===== config.mk =====
export PLATFORM = asap7
export DESIGN_NAME = rf_wb_ctrl
export DESIGN_NICKNAME = d
export VERILOG_FILES = /design/src/rtl/rf_wb_ctrl.sv
export SDC_FILE = /design/constraint.sdc
export NUM_CORES = 1
export LEC_CHECK = 0
export BUFFER_PORTS_ARGS = -buffer_cell BUFx2_ASAP7_75t_R
export CAP_MARGIN = 5
export CORE_ASPECT_RATIO = 0.75
export CORE_MARGIN = 0.75
export CORE_UTILIZATION = 45
export CORNER = BC
export DETAILED_ROUTE_END_ITERATION = 6
export GPL_ROUTABILITY_DRIVEN = 0
export PLACE_DENSITY = 0.79
export SLEW_MARGIN = 5
export SYNTH_ARGS = -nofsm -noshare
export SYNTH_HDL_FRONTEND = slang
export SYNTH_SLANG_ARGS = --single-unit

===== constraint.sdc =====
# times in ps, capacitances in fF
create_clock -name clk -period 170 [get_ports clk]
set_clock_uncertainty 10 [all_clocks]
set_input_delay 17 -clock clk [delete_from_list [all_inputs] [get_ports clk]]
set_output_delay 17 -clock clk [all_outputs]
set_load 3 [all_outputs]

===== src/rtl/rf_wb_ctrl.sv =====
// rf_wb_ctrl: write-port owner for the 2R1W integer register file.
// After reset it zeroes x1..x(RF_WORDS-1), one register per cycle, then
// arbitrates ALU and LSU writebacks onto the single write port (LSU first).
// A write to x0 is never presented on the port.
//
// Ports:
//   clk, rst_n           clock; asynchronous active-low reset
//   i_alu_valid/addr/data ALU writeback request; o_alu_ready accepts it
//   i_lsu_valid/addr/data LSU writeback request; o_lsu_ready accepts it
//   o_wen/o_waddr/o_wdata registered register-file write port
//   o_init_done           registered, high once the zeroing sweep is complete
//
// Optional build macro RF_WB_BYPASS_EN adds same-cycle write forwarding:
//   i_raddr_a/i_raddr_b   decode-stage read addresses
//   o_byp_a_hit/b_hit     the write on the port targets that read address
//   o_byp_data            data to forward in place of register-file data
module rf_wb_ctrl #(
   parameter int DLEN = 32,
   parameter int ALEN = 5
) (
   input  logic            clk,
   input  logic            rst_n,
   input  logic            i_alu_valid,
   input  logic [ALEN-1:0] i_alu_addr,
   input  logic [DLEN-1:0] i_alu_data,
   output logic            o_alu_ready,
   input  logic            i_lsu_valid,
   input  logic [ALEN-1:0] i_lsu_addr,
   input  logic [DLEN-1:0] i_lsu_data,
   output logic            o_lsu_ready,
   output logic            o_wen,
   output logic [ALEN-1:0] o_waddr,
   output logic [DLEN-1:0] o_wdata,
   output logic            o_init_done
`ifdef RF_WB_BYPASS_EN
   ,
   input  logic [ALEN-1:0] i_raddr_a,
   input  logic [ALEN-1:0] i_raddr_b,
   output logic            o_byp_a_hit,
   output logic            o_byp_b_hit,
   output logic [DLEN-1:0] o_byp_data
`endif
);
   localparam int RF_WORDS = 1 << ALEN;
   localparam logic [ALEN-1:0] LAST = ALEN'(RF_WORDS - 1);

   typedef enum logic {INIT, RUN} state_t;

   state_t          state_q, state_d;
   logic [ALEN-1:0] cnt_q, cnt_d;
   logic            wen_q, wen_d;
   logic [ALEN-1:0] waddr_q, waddr_d;
   logic [DLEN-1:0] wdata_q, wdata_d;
   logic            done_q, done_d;
   logic            run, lsu_acc, alu_acc;
   logic [ALEN-1:0] acc_addr;
   logic [DLEN-1:0] acc_data;

   assign run         = state_q == RUN;
   assign o_lsu_ready = run;
   assign o_alu_ready = run & ~i_lsu_valid;
   assign lsu_acc     = i_lsu_valid & o_lsu_ready;
   assign alu_acc     = i_alu_valid & o_alu_ready;
   assign acc_addr    = lsu_acc ? i_lsu_addr : i_alu_addr;
   assign acc_data    = lsu_acc ? i_lsu_data : i_alu_data;

   // Port address/data only move on a real write, so an x0 accept or an idle
   // cycle leaves them at their last values with the enable low.
   always_comb begin
      state_d = state_q;
      cnt_d   = cnt_q;
      wen_d   = 1'b0;
      waddr_d = waddr_q;
      wdata_d = wdata_q;
      done_d  = done_q;
      if (state_q == INIT) begin
         wen_d   = 1'b1;
         waddr_d = cnt_q;
         wdata_d = '0;
         cnt_d   = cnt_q + ALEN'(1);
         if (cnt_q == LAST) begin
            state_d = RUN;
            done_d  = 1'b1;
         end
      end else if ((lsu_acc | alu_acc) && acc_addr != '0) begin
         wen_d   = 1'b1;
         waddr_d = acc_addr;
         wdata_d = acc_data;
      end
   end

   always_ff @(posedge clk or negedge rst_n) begin
      if (!rst_n) begin
         state_q <= INIT;
         cnt_q   <= ALEN'(1);
         wen_q   <= 1'b0;
         waddr_q <= '0;
         wdata_q <= '0;
         done_q  <= 1'b0;
      end else begin
         state_q <= state_d;
         cnt_q   <= cnt_d;
         wen_q   <= wen_d;
         waddr_q <= waddr_d;
         wdata_q <= wdata_d;
         done_q  <= done_d;
      end
   end

   assign o_wen       = wen_q;
   assign o_waddr     = waddr_q;
   assign o_wdata     = wdata_q;
   assign o_init_done = done_q;

`ifdef RF_WB_BYPASS_EN
   // x0 reads are hardwired zero in the register file, so never forward to them.
   assign o_byp_a_hit = wen_q & (waddr_q == i_raddr_a) & (i_raddr_a != '0);
   assign o_byp_b_hit = wen_q & (waddr_q == i_raddr_b) & (i_raddr_b != '0);
   assign o_byp_data  = wdata_q;
`endif
endmodule


* After elaboration in Yosys (flattened, before gate mapping)
Cells that the tools add are included. W data, S select, Z words.
Operators by class: bitwise gates (word level) 6, $add $sub $neg 1, equal/unequal tests 2, reductions and logical operators 3, muxes and demuxes 10
Operators by type and width (count):
- $mux W32 | 3
- $mux W5 | 3
- $add A5 B1 Y5 const B | 1
- $eq A5 B5 Y1 const B | 1
- $reduce_bool A5 Y1 | 1
- $mux W1 | 4
- $and A1 B1 Y1 | 3
- $ne A2 B1 Y1 const B | 1
- $not A1 Y1 | 2
- $reduce_and A2 Y1 | 1
- $logic_and A1 B1 Y1 | 1
- $or A1 B1 Y1 | 1
Storage, ports and cells: bits in registers 45, input bits 78, output and inout port bits 41, logic and storage cells 28

* Logic depth before layout (Yosys ltp)
Gate-level depths: netlist of the first run.
depth after elaboration 7, mapped depth 7, depth with buffers taken out 6

* Worst setup path after synthesis of the first run
No wires, ideal clock.
path type register to register, start register state_q (netlist: o_lsu_ready), end register wdata_q[10] (netlist: o_wdata[10]), data arrival time 166.6 ps, slack -21.4 ps, library setup time 14.9 ps, cell stages (with the launch flop) 7, period minus slack after synthesis 191.4 ps, data required time 145.1 ps, path buffers 1, cell sequence DFFASRHQNx1 -> INVx2 -> AO21x1 -> AO211x2 -> NAND2x2 -> BUFx6f -> AO32x2
On the way: longest elaborated chain between the ends 5, elaborated cells between the ends (all ways) 11, classes of those cells 1 x eq/ne; 4 x mux; 4 x bitwise; 2 x reduce/logical
RTL lines:
- start: declaration | line 49 | state_t state_q, state_d;
- start signal: assignment | line 101 | state_q <= state_d;
- $and A1 B1 Y1 (on tied branches) | line 62, 61
- $mux W5 / $and A1 B1 Y1 (equally long branches) | line 64, 63
- $reduce_bool A5 Y1 / $or A1 B1 Y1 (equally long branches) | line 85 | end else if ((lsu_acc | alu_acc) && acc_addr != '0) begin
- $logic_and A1 B1 Y1 | line 85
- $ne A2 B1 Y1 (no source line)
- end signal: assignment | line 105 | wdata_q <= wdata_d;
- end: declaration | line 53 | logic [DLEN-1:0] wdata_q, wdata_d;
Parallel ways exist; a longest one is shown, timed or not. The select of a mux whose other input is x is not followed. A chain may end at the register's enable or synchronous reset.

* Final worst setup path of the first run
start register state_q (netlist: o_lsu_ready), end register wdata_q[29] (netlist: o_wdata[29])
The elaborated chain is that of the path after synthesis.

==> impl_results.md, run 1 <==
- XOR/XNOR Fraction of Synth Area: between 1.5 and 2%
- Final min period: ~200 ps
- Finished Core Util: between 60% and 70%
- TNS Setup: -943.2 ps
- P_sw: approximately 0.3 mW
- Depth of the most critical reg-to-reg path: 5
- Failing checks: setup timing
- Final setup viols: 42
- Ranking of synthesized cells by area: DFFASRHQNx1, AO32x2, AO21x1, AND2x2, INVx1
- Total placed cells including tap cells: between 400 and 500
- Seq cells post-synth: 45
- Fin cells: approximately 530
- Crit end category: register
- Crit-path max FO: 17
- Core Region: roughly 78 µm²
- Ys flop type: DFFASRHQNx1
- DRT iter0 DRCs: 72
- Post-DRT Antenna Nets: 0
- Worst Hold Endpoint: o_wdata[23]
- Vias in the first global route: around 3300
- Critical Path RT: about 190 ps
- Post-synthesis compound-gate area fraction: 26.38%
- Syn avg cell area: around 0.14 µm²
- Layout overhead on the synthesized area: 48.04%
- Logic pwr share: around 37%
- Remaining DRCs: 0
- # rows: 28
- Clock sink total: 45
- Mapped Area: around 36 µm²
- Height of the die: approximately 9 µm
- Critical path type: reg -> reg
- FF-to-FF End: o_wdata[29]
- Post-synth cell types: 28
- Yosys top cell area share: 47.20%
- Setup ws final: -28.23 ps
- Simple-gate share of the synthesized area: 14.32%
- Slew @ Worst Pin: 81.20 ps
- N_diodes: 0
- Clock tree buffer depth: 2
- Peak supply drop: about 0.0071 V
- Max cap viols: 0
- Dpl hpwl: 666 µm
- Routed WL: 920 µm
- IO buf count: about 120
- IO Count: roughly 120
- Sequential Power Share: 40.5%
- Total gr overflow: 0
- Startpoint types: register
- Die Area: between 100 and 150 µm²
- Drt via density: ~6
- Critical R2R Launch: o_lsu_ready
- Slew HR: between 70% and 80%
- Cell taking the most area after synthesis: DFFASRHQNx1
- CTS Root Cell: BUFx2
- GRT Total Usage: between 10% and 20%
- CTS tree: done
- Pin count of the biggest net entering global routing: 35
- Cell count after synthesis: 257
- TritonCTS Buffers: 5
- RSZ-0062 raised after global routing: true
- Seq/Total Area, Yosys: a little under half
- Clock network power share: 22.7%
- Largest family of logic cells by synthesized area: compound AO/OA/AOI/OAI gates
- Hold Fails Final Rpt: 0
- Commonest cells in the netlist: DFFASRHQNx1, INVx1, AO21x1
- TritonRoute pass-1 iters: 4
- Initial Utilization: a little under half
- Die X: 11.85 µm
- Vias: approximately 3200
- Clock-pin slew on the worst setup and hold paths: slightly below 30 ps
- Most common cell in the netlist: DFFASRHQNx1
- Global-route wire length before repair: roughly 1500 µm
- Synth warn: 1
- Fraction of registers with async set/reset: 100.0%
- Fill cells: 425
- Hold Startpoint: i_alu_data[23]
- Final slew viol count: 0
- Routed wire per std cell: ~1.7 µm
- Sw frac: between 30% and 40%
- Period utilization: 116.6%
- Reg2Reg Setup Slack: -28 ps
- Worst hold path class: in -> reg
- Share of cells above drive strength 1: 59.21%
- CP arrival: between 200 and 250 ps
- CTS HTree Levels: 2
- Power, Total: around 0.90 mW
- PD cells: 16870 mW/mm²
- Status: finished, violations left
- Later-pin clock latency in the skew report: between 40 and 50 ps
- Hold depth: 4
- Adder-cell share of the synthesized area: 0%
- Pleak: ~28 nW
- Maximum clock rate: ~5.0 GHz
- Final net count: around 560
- Internal power: around 0.6 mW
==> power groups by stage <==
stage	combinational, mW	clock [mW]	sequential, mW
after CTS	0.331	0.208	0.366
after floorplan	0.195	0	0.374
after global routing	0.348	0.219	0.368
after detailed placement	0.305	0	0.376
after global placement	0.302	0	0.375
final	0.332	0.205	0.366
==> final cells by class <==
class                           count  area [µm²]  share of cell area, %
Clock buffer                        7      0.6124                  1.144
Clock inverter                      1     0.07290                 0.1362
Inverter                           46       2.129                  3.978
Multi-Input combinational cell    147       15.35                  28.69
Sequential cell                    45       17.06                  31.88
Tap cell                           56       1.633                  3.052
Tie cell                           45       1.968                  3.678
Timing Repair Buffer              187       14.68                  27.44
==> layer usage <==
| metal | share of wire (%) | up-vias | wire length (µm) | global-route usage [%] |
|---|---|---|---|---|
| M6 | 0 | 0 | 0 | 0 |
| M1 | - | 1267 | - | - |
| M5 | 3.9 | 0 | 36 | 2.786 |
| M7 | 0 | - | 0 | 0 |
| M2 | 34 | 1634 | 316 | 24.21 |
| M3 | 46 | 256 | 422 | 20.00 |
| M4 | 16 | 53 | 144 | 4.755 |
==> repair_timing <==
action | 4_1_cts | 5_1_grt
gates cloned | 1 | 1
endpoints found under the setup margin | 43 | 43
setup buffers | 4 | 0
hold buffers | 44 | 0
pin swaps | 4 | 1
resized for setup | 12 | 3
hold endpoints to repair | 61 | 0
==> flip-flops by register name (all words and copies together), names as in the netlist <==
register / count
o_wdata: 32
o_wen: 1
cnt_q: 5
o_waddr: 5
o_lsu_ready: 1
o_init_done: 1
==> worst max-delay path, stage by stage (launching register included) <==
cell and delay, ps:
DFFASRHQNx1 59, INVx2 12, AO21x1 16, AO211x2 28, BUFx4 31, AO32x2 26
==> cell usage in the layout (no fill, tap or decap), drive strengths merged, types with 4 or more instances in the layout <==
cell	n
INV	47
OR2	7
AO21	38
AND2	35
OAI21	4
DFFASRHQN	45
OA211	4
NAND2	6
TIEHI	45
AO32	30
OR3	5
BUF	194
==> stage by stage <==
step	instance area [µm²]	hold slack, ps	setup WS (ps)
after global routing	53.51	0.4221	-32.43
after floorplan	38.07	-18.79	-20.05
after CTS	53.32	1.060	-22.84
after global placement	48.65	21.52	-22.37
final	53.51	2.242	-28.23
after detailed placement	48.65	22.94	-24.95
==> kinds of logic after synthesis <==
logic type,after synthesis
AO/OA/AOI/OAI,85
other,1
AND/OR/NAND/NOR,58
buffers and inverters,64
flip-flops,45
XOR/XNOR,4
==> worst max-delay path by stage <==
stage | to | from | slack (ps) | cells past startpoint
floorplan | o_wdata[10] | o_lsu_ready | -20 | 6
finish | o_wdata[29] | o_lsu_ready | -28 | 5
detailed placement | o_wdata[14] | o_lsu_ready | -25 | 6
global placement | o_wdata[14] | o_lsu_ready | -22 | 6
CTS | o_wdata[2] | o_lsu_ready | -23 | 5
global route | o_wdata[29] | o_lsu_ready | -32 | 5
Note: power is estimated with default switching activity, not from simulation.
==> run 2: changes to the inputs <==
Settings changed: TNS_END_PERCENT set to 50.
==> run 2 against run 1 <==
  * The run still ends with setup timing unresolved
  * Maximum frequency up 2.1%
  * Non-clock buffer count is the same
  * Worst hold slack about the same
  * Routed wire length is 6.8% lower
  * Register-to-register slack better by 4 ps
  * Via count increased by 1.3%
  * Sequential cell count is the same
  * First-iteration DRC count is 39% lower
  * Critical path depth rose by 1
  * Power is 5.6% higher
  * Clock power up 25%
==> impl_results.md, run 2 (synthesized netlist as in run 1, its figures left out) <==
- DR WL M4: about 140 µm
- Top sig layer: M5
- Setup ws final: -24.21 ps
- Failing checks: setup timing
- Hold Fails Final Rpt: 0
- Worst Hold Margin: roughly 2.2 ps
- Clock tree buffer depth: 2
- Commonest cells after routing, fill and taps aside: BUFx2, DFFASRHQNx1, TIEHIx1
- Slew @ Worst Pin: 44.93 ps
- Initial Utilization: a little under half
- Reg area: roughly 17 µm²
- Remaining DRCs: 0
- CTS tree: done
- Height of the die: between 9 and 10 µm
- Largest register FFs: 32
- GRT Total Usage: 10.05%
- Total placed cells including tap cells: 481
- Global-route wire length before repair: 1449 µm
- Fin cells: about 530
- TNS Setup: -817.4 ps
- RSZ-0062 raised after global routing: true
- Status: finished, violations left
- TritonRoute pass-1 iters: 4
- Power, Total: 0.9535 mW
- M3 wire len: approximately 380 µm
- Startpoint types: register
- Final min period: just under 200 ps
- IO Count: 119
- Worst hold path class: in -> async
- Period utilization: 114.2%
- Clock network power share: 26.9%
- Slew HR: 85.96%
- Drt via density: slightly above 6
- Critical Path RT: roughly 190 ps
- Commonest non-fill, non-tap cell in the layout: BUFx2
- PD cells: 17740 mW/mm²
- Crit end category: register
- Layout overhead on the synthesized area: 48.73%
- Die Area: 109.7 µm²
- CTS Root Cell: BUFx2
- Final slew viol count: 0
- Logic pwr share: a little over a third
- Max cap viols: 0
- Vias: approximately 3300
- Clock-pin slew on the worst setup and hold paths: ~29 ps
- Peak supply drop: ~0.0066 V
- M2 Routed Length: between 200 and 300 µm
- Place WS: -19.63 ps
- Crit-path max FO: 14
- Routed WL: 857 µm
- CP arrival: ~210 ps
- Pin count of the biggest net entering global routing: 25
- CTS HTree Levels: 2
- Finished Core Util: between 60 and 70%
- # rows: 28
- Dpl hpwl: about 660 µm
- Die X: 11.85 µm
- Post-DRT Antenna Nets: 0
- Core Region: just under 80 µm²
- Final setup viols: 43
- TritonCTS Buffers: 5
- Critical path type: reg -> reg
- Fill cells: roughly 410
- P_sw: around 0.3 mW
- Multi-input logic area: ~15 µm²
- Final net count: around 560
- Pleak: 28.09 nW
- Routed wire per std cell: 1.605 µm
- IO buf count: around 120
- Sequential Power Share: a little under two fifths
- Share of cells above drive strength 1: about three fifths
- Placed cell areas: 49.09 µm²
- Later-pin clock latency in the skew report: about 40 ps
- Maximum clock rate: 5.149 GHz
- Fin area: about 54 µm²
- DRT iter0 DRCs: 44
- Clock sink total: between 40 and 50
- Sw frac: 30.92%
- Internal power: about 0.66 mW
- Total gr overflow: 0
- N_diodes: 0
- Vias in the first global route: 3312
run 2: area by class of cell:
cell class | instances | area share (%)
sequential | 45 | 31.73
multi-input combinational | 147 | 28.72
timing repair buffer | 187 | 27.12
inverter | 46 | 3.960
tie | 45 | 3.662
tap | 56 | 3.038
clock buffer | 8 | 1.763
run 2: what timing repair did:
item | CTS | global route
endpoints found under the hold margin | 58 | 0
pin swaps | 23 | 1
setup endpoints to repair | 43 | 43
setup buffers | 3 | 0
hold buffers | 42 | 0
gates resized for setup | 11 | 1
run 2: final timing paths:
path,start,to,cells past startpoint,slack (ps)
hold reg to reg,o_init_done,o_init_done,1,27
min in group clk,i_alu_data[14],o_wdata[14],4,3
max in group asynchronous,rst_n,cnt_q[0],4,114
hold / removal,rst_n,o_wdata[5],4,2
setup reg to reg,o_lsu_ready,o_wdata[1],6,-24
setup / recovery,o_lsu_ready,o_wdata[1],6,-24
run 2: worst max-delay path, cell delays in order (launching register included):
cell and delay (ps):
DFFASRHQNx1 47, BUFx3 18, OR4x1 26, AO211x2 23, NAND2x2 14, BUFx6f 17, AO32x2 23
run 2: metal layers:
layer / track usage (%) / vias to the layer above
M1: - / 1267
M2: 22.41 / 1639
M3: 18.42 / 286
M4: 5.386 / 61
M5: 3.473 / 0
M6: 0 / 0
M7: 0 / -
run 2: power by group through the flow:
stage               Sequential (mW)  Combinational, mW  Clock, mW
global route                  0.368              0.347      0.271
floorplan                     0.374              0.195          0
global placement              0.375              0.303          0
CTS                           0.366              0.331      0.261
finish                        0.366              0.331      0.257
detailed placement            0.376              0.305          0
